<file path="config.mk">
export PLATFORM = asap7
export DESIGN_NAME = machine_ctrl_flat
export DESIGN_NICKNAME = d
export VERILOG_FILES = /design/src/rtl/machine_ctrl_if.sv /design/src/rtl/machine_ctrl.sv /design/src/flat_wrapper.sv
export SDC_FILE = /design/constraint.sdc
export NUM_CORES = 1
export LEC_CHECK = 0
export BUFFER_PORTS_ARGS = -buffer_cell BUFx2_ASAP7_75t_R
export CAP_MARGIN = 10
export CORE_MARGIN = 2
export CORE_UTILIZATION = 48
export CORNER = BC
export CTS_BUF_LIST = BUFx8_ASAP7_75t_R
export DETAILED_ROUTE_END_ITERATION = 12
export PLACE_DENSITY = 0.78
export RECOVER_POWER = 50
export SETUP_SLACK_MARGIN = 15.0
export SLEW_MARGIN = 30
export SYNTH_ARGS = -nofsm -noshare
export SYNTH_HDL_FRONTEND = slang
export SYNTH_SLANG_ARGS = --single-unit
</file>
<file path="constraint.sdc">
# times in ps, capacitances in fF
create_clock -name clk -period 145 [get_ports clk]
set_input_delay 29 -clock clk [delete_from_list [all_inputs] [get_ports clk]]
set_output_delay 29 -clock clk [all_outputs]
set_load 3 [all_outputs]
</file>
<file path="src/rtl/machine_ctrl_if.sv">
// Control-path bundle between the instruction sequencer and the CPU datapath.
// The master side is the sequencer; the slave side is the datapath/instruction register.
interface machine_ctrl_if;
    localparam int unsigned OP_W = 3;
    localparam int unsigned ST_W = 4;

    logic            ena;
    logic [OP_W-1:0] opcode;
    logic            zero;
    logic            load_ir;
    logic            rd;
    logic            wr;
    logic            inc_pc;
    logic            load_pc;
    logic            load_acc;
    logic            datactl_ena;
    logic            halt;
    logic [ST_W-1:0] state_o;

    modport master (
        input  ena, opcode, zero,
        output load_ir, rd, wr, inc_pc, load_pc, load_acc, datactl_ena, halt, state_o
    );

    modport slave (
        output ena, opcode, zero,
        input  load_ir, rd, wr, inc_pc, load_pc, load_acc, datactl_ena, halt, state_o
    );
endinterface

</file>
<file path="src/rtl/machine_ctrl.sv">
// Instruction sequencer: fixed 7-cycle fetch/decode/execute sequence per instruction,
// HLT parks in HALT until reset. Strobes are registered, decoded from the next state.
module machine_ctrl (
    input  logic           clk,
    input  logic           rst,
    machine_ctrl_if.master bus
);
    localparam int unsigned OP_W = 3;
    localparam int unsigned ST_W = 4;

    localparam logic [OP_W-1:0] OP_HLT = 3'b000;
    localparam logic [OP_W-1:0] OP_SKZ = 3'b001;
    localparam logic [OP_W-1:0] OP_ADD = 3'b010;
    localparam logic [OP_W-1:0] OP_AND = 3'b011;
    localparam logic [OP_W-1:0] OP_XOR = 3'b100;
    localparam logic [OP_W-1:0] OP_LDA = 3'b101;
    localparam logic [OP_W-1:0] OP_STO = 3'b110;
    localparam logic [OP_W-1:0] OP_JMP = 3'b111;

    typedef enum logic [ST_W-1:0] {
        IDLE = 4'd0,
        F0   = 4'd1,
        F1   = 4'd2,
        DEC  = 4'd3,
        EX1  = 4'd4,
        EX2  = 4'd5,
        EX3  = 4'd6,
        WB   = 4'd7,
        HALT = 4'd8
    } state_e;

    typedef struct packed {
        logic load_ir;
        logic rd;
        logic wr;
        logic inc_pc;
        logic load_pc;
        logic load_acc;
        logic datactl_ena;
        logic halt;
    } ctrl_t;

    state_e state_q;
    state_e state_d;
    logic   zero_q;
    logic   zero_d;
    ctrl_t  ctrl_q;

    function automatic state_e next_state(state_e s, logic ena, logic [OP_W-1:0] op);
        if (s == HALT) return HALT;
        if (!ena)      return IDLE;
        case (s)
            IDLE:    return F0;
            F0:      return F1;
            F1:      return DEC;
            DEC:     return (op == OP_HLT) ? HALT : EX1;
            EX1:     return EX2;
            EX2:     return EX3;
            EX3:     return WB;
            WB:      return F0;
            default: return IDLE;
        endcase
    endfunction

    function automatic ctrl_t decode(state_e s, logic [OP_W-1:0] op, logic z);
        ctrl_t c;
        logic  alu;
        c   = '0;
        alu = (op == OP_ADD) || (op == OP_AND) || (op == OP_XOR) || (op == OP_LDA);
        case (s)
            F0, F1: begin
                c.load_ir = 1'b1;
                c.rd      = 1'b1;
                c.inc_pc  = 1'b1;
            end
            EX1: begin
                c.rd          = alu;
                c.datactl_ena = (op == OP_STO);
                c.load_pc     = (op == OP_JMP);
            end
            EX2: begin
                c.rd          = alu;
                c.load_acc    = alu;
                c.datactl_ena = (op == OP_STO);
                c.wr          = (op == OP_STO);
                c.load_pc     = (op == OP_JMP);
                c.inc_pc      = (op == OP_SKZ) && z;
            end
            EX3: begin
                c.rd          = alu;
                c.datactl_ena = (op == OP_STO);
                c.inc_pc      = (op == OP_SKZ) && z;
            end
            HALT:    c.halt = 1'b1;
            default: c = '0;
        endcase
        return c;
    endfunction

    assign state_d = next_state(state_q, bus.ena, bus.opcode);
    // Skip condition is captured once, as the instruction leaves decode.
    assign zero_d  = (state_q == DEC && state_d == EX1) ? bus.zero : zero_q;

    always_ff @(posedge clk) begin
        if (rst) begin
            state_q <= IDLE;
            zero_q  <= 1'b0;
            ctrl_q  <= '0;
        end else begin
            state_q <= state_d;
            zero_q  <= zero_d;
            ctrl_q  <= decode(state_d, bus.opcode, zero_d);
        end
    end

    assign bus.load_ir     = ctrl_q.load_ir;
    assign bus.rd          = ctrl_q.rd;
    assign bus.wr          = ctrl_q.wr;
    assign bus.inc_pc      = ctrl_q.inc_pc;
    assign bus.load_pc     = ctrl_q.load_pc;
    assign bus.load_acc    = ctrl_q.load_acc;
    assign bus.datactl_ena = ctrl_q.datactl_ena;
    assign bus.halt        = ctrl_q.halt;
    assign bus.state_o     = ST_W'(state_q);
endmodule

</file>
<file path="src/flat_wrapper.sv">
// flat-port wrapper written by rule: the top's interface ports become plain ports
module machine_ctrl_flat 
  (clk, rst, bus_ena, bus_opcode, bus_zero, bus_load_ir, bus_rd, bus_wr, bus_inc_pc, bus_load_pc, bus_load_acc, bus_datactl_ena, bus_halt, bus_state_o);
  machine_ctrl_if bus_i ();
  input  logic clk;
  input  logic rst;
  input wire logic [$bits(bus_i.ena)-1:0] bus_ena;
  input wire logic [$bits(bus_i.opcode)-1:0] bus_opcode;
  input wire logic [$bits(bus_i.zero)-1:0] bus_zero;
  output wire logic [$bits(bus_i.load_ir)-1:0] bus_load_ir;
  output wire logic [$bits(bus_i.rd)-1:0] bus_rd;
  output wire logic [$bits(bus_i.wr)-1:0] bus_wr;
  output wire logic [$bits(bus_i.inc_pc)-1:0] bus_inc_pc;
  output wire logic [$bits(bus_i.load_pc)-1:0] bus_load_pc;
  output wire logic [$bits(bus_i.load_acc)-1:0] bus_load_acc;
  output wire logic [$bits(bus_i.datactl_ena)-1:0] bus_datactl_ena;
  output wire logic [$bits(bus_i.halt)-1:0] bus_halt;
  output wire logic [$bits(bus_i.state_o)-1:0] bus_state_o;
  assign bus_i.ena = bus_ena;
  assign bus_i.opcode = bus_opcode;
  assign bus_i.zero = bus_zero;
  assign bus_load_ir = bus_i.load_ir;
  assign bus_rd = bus_i.rd;
  assign bus_wr = bus_i.wr;
  assign bus_inc_pc = bus_i.inc_pc;
  assign bus_load_pc = bus_i.load_pc;
  assign bus_load_acc = bus_i.load_acc;
  assign bus_datactl_ena = bus_i.datactl_ena;
  assign bus_halt = bus_i.halt;
  assign bus_state_o = bus_i.state_o;
  machine_ctrl u_core (.clk(clk), .rst(rst), .bus(bus_i));
endmodule
</file>
==> results of run 1 <==
## sequential cells by signal, indices dropped and copies added (netlist names)
name	count
u_core.bus.state_o	4
u_core.bus.datactl_ena	1
u_core.bus.inc_pc	1
u_core.bus.load_acc	1
u_core.bus.load_ir	1
u_core.bus.load_pc	1
u_core.bus.rd	1
u_core.bus.wr	1
u_core.zero_q	1
## logic make-up (layout without fill, tap and decap cells)
logic type | after synthesis | after routing
XOR/XNOR | 2 | 2
AND/OR/NAND/NOR | 26 | 26
flip-flops | 12 | 12
AO/OA/AOI/OAI | 10 | 10
buffers and inverters | 20 | 64
## final timing paths
path	cells past startpoint	start	slack, ps	endpoint
min reg2reg	3	u_core.zero_q	59	u_core.zero_q
min	3	rst	24	u_core.bus.datactl_ena
max	4	u_core.bus.state_o[0]	-6	bus_state_o[0]
max reg2reg	6	u_core.bus.state_o[0]	-5	u_core.bus.rd
## power groups by stage
stage / clock network, mW / logic, mW / registers, mW
after global placement: 0 / 0.0472 / 0.134
after detailed placement: 0 / 0.0480 / 0.134
after global routing: 0.146 / 0.0609 / 0.130
after CTS: 0.140 / 0.0571 / 0.130
final: 0.142 / 0.0593 / 0.130
after floorplan: 0 / 0.0292 / 0.133
## stage by stage
stage / util, % / worst slack, ps / power [mW]
5_1_grt: 84.1 / -7.97 / 0.337
3_3_place_gp: 70.5 / -5.63 / 0.181
6_report: 84.1 / -5.91 / 0.332
3_5_place_dp: 70.5 / -4.88 / 0.182
4_1_cts: 82.1 / -4.14 / 0.327
2_1_floorplan: - / -4.51 / 0.162
## area by class of cell
| cell class | instances | area share [%] |
|---|---|---|
| inverters | 15 | 5.39 |
| clock inverters | 1 | 0.305 |
| clock buffers | 3 | 3.66 |
| flip-flops and latches | 12 | 24.6 |
| multi-input cells | 38 | 29.0 |
| repair buffers | 45 | 31.0 |
| well taps | 30 | 6.10 |
## synth_stat cells
library cell | n | area share [%]
NOR2x1 | 2 | 2.0
OR4x1 | 1 | 1.2
AO221x1 | 1 | 1.7
NOR3x1 | 1 | 1.8
BUFx2 | 1 | 0.83
OA21x2 | 3 | 3.5
AND5x1 | 4 | 5.3
AND2x2 | 6 | 6.0
OR3x1 | 3 | 3.0
DFFHQNx1 | 12 | 40
AO21x1 | 4 | 4.0
INVx1 | 13 | 6.5
INVx3 | 2 | 1.7
BUFx3 | 1 | 1.0
XOR2x2 | 2 | 3.6
BUFx6f | 3 | 5.0
AND4x1 | 4 | 4.6
OR5x1 | 1 | 1.3
AND3x1 | 1 | 1.0
OA211x2 | 1 | 1.3
AOI211x1 | 1 | 2.0
NAND2x1 | 2 | 2.0
OR2x2 | 1 | 1.0
## critical path, cell delays in order (launching register included)
cell	delay, ps
DFFHQNx2	43
BUFx6f	17
INVx4	5
BUFx6f	11
BUFx6f	11
## timing repair
action | 4_1_cts | 5_1_grt
pin swaps | 5 | 3
endpoints found under the setup margin | 11 | 14
setup buffers | 8 | 3
resized for setup | 22 | 3
cloned | 0 | 0
## routing by layer
metal	track usage (%)	share of wire [%]	vias up	wire length, um
M3	9.88	50	84	129
M7	0	0	-	0
M5	1.84	4.3	0	11
M1	-	-	321	-
M2	8.74	30	437	77
M6	0	0	0	0
M4	2.60	14	15	37
==> out/qor.yml, run 1 <==
max_slew_margin_pct: 90.0
layout_commonest_cell: "BUFx3"
cts_buffer_depth: 2
yosysWarningCount: 1
p_sw_share_pct: 22.6
cp.arrival_ps: 122
synth_fa_ha_area_share_pct: 0
fin_ws_ps: -5.91
synth_cell_types: 23
rsz0062_at_grt: "true"
gp_congestion: 0.536
drtIter0Drc: 9
drive_gt1_share_pct: 59.6
cts-htree-levels: 1
cap_violations: 0
synth_compound_area_share_pct: 12.4
cts_inserted_buffers: 3
holdWs_ps: 23.7
fp-row-count: 15
n_antenna_cell: 0
drc_errors: 0
p_leak_nw: 10.7
finalHoldViolCount: 0
comb_power_share_pct: 17.9
multi_input_area_um2: 4.16
grt_max_degree: 8
power.share.clock_pct: 42.9
synth_area_per_cell_um2: 0.126
cts_tree: "done"
status: "finished with violations"
io_buffers: 18
fin_crit_ps: 151
internal_power_uw: 257
critPathMaxFanout: 4
syn_area_um2: 8.79
finalCritPeriodShare_pct: 104
syn-num-nets: 77
detailed_place_hpwl_um: 173
place_area_um2: 12.0
worstSkewPairLatency_ps: 32
synth-seq-area-share_pct: 39.8
dp.cells: 129
netlist_instances: 70
start_util_pct: 51.5
grt_overflow_total: 0
cts.sinks: 12
regArea_um2: 3.53
cp.required_ps: 116
worstSetupPathType: "reg -> out"
seqPwrFrac_pct: 39.2
fin_area_um2: 14.3
io_pins: 19
synth_comb_area_leader: "simple AND/OR/NAND/NOR gates"
cp-end-kind: "output pin"
min_path_type: "in -> reg"
dieArea_um2: 68.5
final_cells: 144
grt_pass1_wl_um: 404
synth-simple-area-share_pct: 29.2
syn2layout_area_growth_pct: 63.2
totalWireLength_um: 256
final_cell_mix: "20 x BUFx3, 13 x BUFx2, 12 x INVx1, 12 x BUFx6f, 10 x DFFHQNx1"
fin_setup_tns_ps: -21.9
synth_seq_cells: 12
nFillCells: 69
p_per_area_nw_per_um2: 23100
crit_path_start_kind: "register"
setup_viol: 6
tightest_slew_ps: 31.9
root_buffer: "BUFx8"
grtUsageTotal_pct: 4.76
finalNetCount: 122
maxSlewViolCount: 0
p_sw_uw: 74.9
firstDrtPassIters: 4
skew_ps: 0.999
max_freq_mhz: 6630
violations: "setup timing"
vias: 857
synthXorXnorAreaFrac_pct: 3.65
irDropWorstVdd_mv: 12.4
core-area_um2: 17.1
die_x_um: 8.28
wl_per_cell_um: 1.78
first_global_vias: 784
die_h_um: 8.28
cts.clk_slew.worst_paths_ps: 10
via_per_inst: 5.95
ant_nets: 0
cts.hold.buffers_added: 0
No activity file was read; power rests on OpenSTA's default activity.
==> run 2: changes to the inputs <==
- SKIP_LAST_GASP: unset -> 1
==> run 2 against run 1 <==
The run still ends with setup timing unresolved. Utilization fell by 0.34 points. Die area did not move. Register-to-register slack barely moved. Sequential share of layout area rose by 0.10 points. Largest cell class unchanged. Global-route usage did not move. Combinational power fell by 0.8%. Flip-flop and latch count did not move.
==> out/qor.yml, run 2 (synthesis results as in run 1) <==
die_h_um: 8.28  # unchanged
fp-row-count: 15  # unchanged
maxSlewViolCount: 0  # unchanged
min_path_type: "in -> reg"
worstSetupPathType: "reg -> out"
max_slew_margin_pct: 90.0  # about the same
drc_errors: 0  # unchanged
core-area_um2: 17.1  # unchanged
cts.sinks: 12  # unchanged
grt_pass1_wl_um: 404  # unchanged
first_global_vias: 784  # unchanged
use_m4_pct: 2.60  # unchanged
io_buffers: 18  # unchanged
die_x_um: 8.28  # unchanged
r2r_cells: 6  # unchanged
status: "finished with violations"
cts_buffer_depth: 2  # unchanged
cts_inserted_buffers: 3  # unchanged
syn2layout_area_growth_pct: 62.5
finalCritPeriodShare_pct: 104  # -0.14 points
grtUsageTotal_pct: 4.76  # unchanged
rsz0062_at_grt: "true"
cp.required_ps: 116  # about the same
post-route-util_pct: 83.8  # -0.34 points
largest_register_ffs: 4  # unchanged
p_per_area_nw_per_um2: 23100  # -0.23%
pre_cts_slack_ps: -4.88  # unchanged
dp.cells: 129  # unchanged
fin_ws_ps: -5.71  # +0.200 ps
firstDrtPassIters: 4  # unchanged
cp.arrival_ps: 122  # about the same
ant_nets: 0  # unchanged
drtIter0Drc: 19  # +10
gp_congestion: 0.536  # unchanged
cts-htree-levels: 1  # unchanged
tightest_slew_ps: 31.9  # +0.0192 ps
vias: 843  # -1.6%
dieArea_um2: 68.5  # unchanged
via_per_inst: 5.85  # -1.6%
worstSkewPairLatency_ps: 32  # about the same
skew_ps: 1.13  # +0.133 ps
max_freq_mhz: 6640  # +0.13%
drive_gt1_share_pct: 59.6  # unchanged
final_cells: 144  # unchanged
fin_crit_ps: 151  # -0.200 ps
cts.clk_slew.worst_paths_ps: 9  # about the same
min_path_cells: 3  # unchanged
io_pins: 19  # unchanged
grt_overflow_total: 0  # unchanged
cp-end-kind: "output pin"
totalWireLength_um: 245  # -4.3%
cap_violations: 0  # unchanged
total_power_uw: 330  # -0.63%
fin_setup_tns_ps: -17.3  # +4.62 ps
grt_max_degree: 8  # unchanged
wl_per_cell_um: 1.70  # -4.3%
crit_path_start_kind: "register"
irDropWorstVdd_mv: 13.0  # +4.3%
m3_usage_pct: 9.88  # unchanged
violations: "setup timing"
n_antenna_cell: 0  # unchanged
root_buffer: "BUFx8"
finalNetCount: 122  # unchanged
m2_usage_pct: 8.74  # unchanged
finalHoldViolCount: 0  # unchanged
grt.busiest_layer: "M3"
detailed_place_hpwl_um: 173  # unchanged
setup_viol: 5  # -1
critPathMaxFanout: 4  # unchanged
cts_tree: "done"
layout_commonest_cell: "BUFx3"
start_util_pct: 51.5  # unchanged
final_cell_mix: "21 x BUFx3, 13 x BUFx2, 12 x INVx1"
p_leak_nw: 10.6  # -1.3%
## run 2: changes by cell type in the layout (fill, tap and decap cells not counted)
cell and delta:
BUFx3 +1, BUFx6f -1
## run 2: final timing paths
check / from / to / slack [ps]
max: u_core.bus.state_o[0] / bus_state_o[0] / -6
min: rst / u_core.bus.datactl_ena / 24
max reg2reg: u_core.bus.state_o[0] / u_core.bus.rd / -4
min reg2reg: u_core.zero_q / u_core.zero_q / 59
## run 2: final cells by class
class | instances | area, um2
fillers | 68 | 2.77
well taps | 30 | 0.875
inverters | 15 | 0.773
flip-flops and latches | 12 | 3.53
clock inverters | 1 | 0.0437
multi-input cells | 38 | 4.16
clock buffers | 3 | 0.525
repair buffers | 45 | 4.39
## run 2: power by group
group	leakage, nW	internal [mW]	switching, mW
clock	0.473	0.0950	0.0459
combinational	8.07	0.0329	0.0259
sequential	2.05	0.129	0.00138
total	10.6	0.256	0.0732
## run 2: metrics by stage
stage	area (um2)	hold slack, ps
after floorplan	8.81	28.2
after global placement	12.0	44.0
after detailed placement	12.0	44.8
after CTS	14.0	22.6
after global routing	14.3	23.9
final	14.3	23.8
## run 2: per-layer routing
layer	vias to the layer above	wire length (um)	share of wire (%)
M1	321	-	-
M2	413	69	28
M3	94	123	50
M4	15	42	17
M5	0	9	3.7
M6	0	0	0
M7	-	0	0
## run 2: timing repair
item,in CTS,in global routing
pin swaps,5,2
setup buffers,8,3
hold endpoints to repair,0,0
cloned,0,0
hold buffers,0,0
endpoints found under the setup margin,11,14
resized for setup,22,1
## run 2: worst max-delay path, cell delays in order (launching register included)
cell and delay, ps:
DFFHQNx2 43, BUFx6f 17, INVx4 5, BUFx6f 11, BUFx6f 11
==> run 3: changes to the inputs <==
--- a/config.mk
+++ b/config.mk
@@ -7,2 +7,3 @@
 export LEC_CHECK = 0
+export ABC_AREA = 1
 export BUFFER_PORTS_ARGS = -buffer_cell BUFx2_ASAP7_75t_R
@@ -10,3 +11,3 @@
 export CORE_MARGIN = 2
-export CORE_UTILIZATION = 48
+export CORE_UTILIZATION = 49
 export CORNER = BC
@@ -14,3 +15,3 @@
 export DETAILED_ROUTE_END_ITERATION = 12
-export PLACE_DENSITY = 0.78
+export PLACE_DENSITY = 0.79
 export RECOVER_POWER = 50
--- a/constraint.sdc
+++ b/constraint.sdc
@@ -4,2 +4,2 @@
 set_output_delay 29 -clock clk [all_outputs]
-set_load 3 [all_outputs]
+set_load 10 [all_outputs]
==> run 3 against run 2 <==
Clock skew increased by 0.061 ps. Design area grew 6.3%. Flip-flop and latch count unchanged. Synthesized cell count rose by 10%. Non-clock buffer count is 7 lower. Critical endpoint is now u_core.bus.datactl_ena. Die area rose by 2.0%. The run still ends with setup timing unresolved. Via count is 6.5% lower.
==> out/qor.yml, run 3 <==
status: "finished with violations"
violations: "setup timing"
maxSlewViolCount: 0  # unchanged
yosysWarningCount: 1  # unchanged
start_util_pct: 53.9  # +2.4 points
finalCritPeriodShare_pct: 107  # +3.3 points
root_buffer: "BUFx8"
cp.arrival_ps: 178  # +57 ps
synth_cell_types: 20  # -13%
largest_register_ffs: 4  # unchanged
synth-seq-area-share_pct: 37.6  # -2.2 points
dp.cells: 138  # +7.0%
dieArea_um2: 69.9  # +2.0%
max_slew_margin_pct: 88.0  # -2.0 points
seqPwrFrac_pct: 38.0  # -1.4 points
io_buffers: 18  # unchanged
comb_power_share_pct: 21.7  # +3.9 points
first_global_vias: 705  # -10%
holdWs_ps: 9.52  # -14.3 ps
via_per_inst: 5.32  # -9.1%
cap_violations: 0  # unchanged
io_pins: 19  # unchanged
min_path_type: "in -> reg"
cp-end-kind: "register"
p_sw_uw: 92.9  # +27%
synth_area_leaders: "DFFHQNx1 38%, INVx1 8.5%, NAND2x2 6.3%"
ant_nets: 0  # unchanged
cp.required_ps: 168  # +52 ps
finalNetCount: 126  # +3.3%
vias: 788  # -6.5%
rsz0062_at_grt: "true"
core-area_um2: 17.3  # +1.3%
skew_ps: 1.19  # +0.0609 ps
cts_inserted_buffers: 3  # unchanged
cts_buffer_depth: 2  # unchanged
final_cells: 148  # +2.8%
async_flop_share_pct: 0  # unchanged
final_cell_mix: "18 x BUFx3, 17 x INVx1, 12 x BUFx2"
worstSetupPathType: "reg -> reg"
p_leak_nw: 11.6  # +9.6%
cts-htree-levels: 1  # unchanged
max_freq_mhz: 6430  # -3.0%
tightest_slew_ps: 38.3  # +6.44 ps
crit_path_start: "u_core.bus.state_o[1]"
synth_common_cells: "18 x INVx1, 12 x DFFHQNx1, 6 x NAND2x1"
nFillCells: 73  # +7.4%
gp_congestion: 0.507  # -5.5%
pre_cts_slack_ps: -11.5  # -6.64 ps
power.share.clock_pct: 40.2  # -2.5 points
cts.clk_slew.worst_paths_ps: 10  # about the same
layout_commonest_cell: "BUFx3"
min_from: "rst"
grtUsageTotal_pct: 3.44  # -1.3 points
cts.sinks: 12  # unchanged
die_h_um: 8.36  # +0.98%
synth_ff_type: "DFFHQNx1"
yosysMostFrequentCell: "INVx1"
rr_startpoint: "u_core.bus.state_o[1]"
drtIter0Drc: 26  # +7
worstSkewPairLatency_ps: 33  # about the same
grt_overflow_total: 0  # unchanged
fp-row-count: 15  # unchanged
wl_per_cell_um: 1.63  # -4.3%
fin_ws_ps: -10.4  # -4.73 ps
netlist_instances: 77  # +10%
die_x_um: 8.36  # +0.98%
grt_pass1_wl_um: 302  # -25%
totalWireLength_um: 241  # -1.6%
syn-num-nets: 84  # +9.1%
drive_gt1_share_pct: 56.8  # -2.9 points
synth_top_area_share_pct: 37.6  # -2.2 points
p_per_area_nw_per_um2: 23000  # -0.14%
firstDrtPassIters: 2  # -2
grt_max_degree: 8  # unchanged
n_antenna_cell: 0  # unchanged
yosysTopAreaCell: "DFFHQNx1"
cts_tree: "done"
setup_viol: 13  # +8
internal_power_uw: 257  # +0.26%
drc_errors: 0  # unchanged
synth_area_per_cell_um2: 0.121  # -3.7%
synth_seq_cells: 12  # unchanged
syn2layout_area_growth_pct: 63.1
critPathMaxFanout: 5  # +1
irDropWorstVdd_mv: 8.43  # -35%
syn_area_um2: 9.32  # +6.0%
finalHoldViolCount: 0  # unchanged
crit_path_start_kind: "register"
detailed_place_hpwl_um: 152  # -12%
p_sw_share_pct: 26.5  # +4.3 points
fin_crit_ps: 155  # +4.73 ps
==> run 3: cell count changes after synthesis, moves of 4 or more <==
| cell | previous run | this run |
|---|---|---|
| AND3x1 | 1 | 5 |
| AND5x1 | 4 | 0 |
| AOI21x1 | 0 | 4 |
| INVx1 | 13 | 18 |
| NAND2x1 | 2 | 6 |
| NAND2x2 | 0 | 4 |
| OAI21x1 | 0 | 4 |
==> run 3: critical path: stages, from the launching register on <==
cell	delay, ps
DFFHQNx2	50
BUFx6f	17
INVx5	6
NAND2x2	8
AOI21x1	12
BUFx3	20
NAND2x1	9
AND4x1	21
==> run 3: worst paths after layout <==
kind                       endpoint  slack (ps)  depth (start not counted)
max reg2reg  u_core.bus.datactl_ena         -10                          7
min           u_core.bus.state_o[1]          10                          2
min reg2reg           u_core.zero_q          49                          3
max          u_core.bus.datactl_ena         -10                          7
==> run 3: layer usage <==
layer  global-route usage (%)  up-vias  routed length [um]  share of wire [%]
M1                          -      310                   -                  -
M2                       6.33      415                  82                 34
M3                       7.35       51                 129                 54
M4                       1.19       12                  16                6.6
M5                       1.81        0                  12                5.0
M6                          0        0                   0                  0
M7                          0        -                   0                  0
==> run 3: power by group through the flow <==
stage               logic [mW]  clock network (mW)  registers (mW)
CTS                     0.0708               0.139           0.134
detailed placement      0.0656                   0           0.137
floorplan               0.0444                   0           0.137
finish                  0.0760               0.141           0.133
global route            0.0780               0.144           0.133
global placement        0.0649                   0           0.136
==> run 3: area by class of cell <==
class | count | area (um2) | share of cell area (%)
Inverter | 22 | 1.22 | 8.06
Timing Repair Buffer | 38 | 3.97 | 26.1
Clock buffer | 3 | 0.525 | 3.45
Sequential cell | 12 | 3.54 | 23.3
Tap cell | 30 | 0.875 | 5.76
Clock inverter | 1 | 0.0437 | 0.288
Multi-Input combinational cell | 42 | 5.02 | 33.0
==> run 3: stage by stage <==
stage / total power [mW] / utilization [%] / TNS, ps / instance area, um2
final: 0.350 / 87.9 / -86.2 / 15.2
after global routing: 0.355 / 87.9 / -136 / 15.2
after CTS: 0.344 / 83.5 / -51.6 / 14.4
after detailed placement: 0.202 / 74.0 / -66.8 / 12.8
after global placement: 0.201 / 74.0 / -55.9 / 12.8
after floorplan: 0.181 / - / -65.4 / 9.45
==> run 3: logic make-up (layout without fill, tap and decap cells) <==
| kind of cell | after synthesis | in the layout | synth area share, % |
|---|---|---|---|
| buffers and inverters | 23 | 64 | 13.1 |
| DFF | 12 | 12 | 37.6 |
| xor gates and xnor gates | 2 | 2 | 3.60 |
| and+or+nand+nor | 31 | 31 | 34.7 |
| AOI/OAI and AO/OA | 9 | 9 | 11.0 |
==> run 3: timing repair <==
action | CTS | global route
endpoints found under the setup margin | 18 | 18
setup buffers | 3 | 3
hold buffers | 0 | 0
pin swaps | 10 | 6
resized for setup | 23 | 9
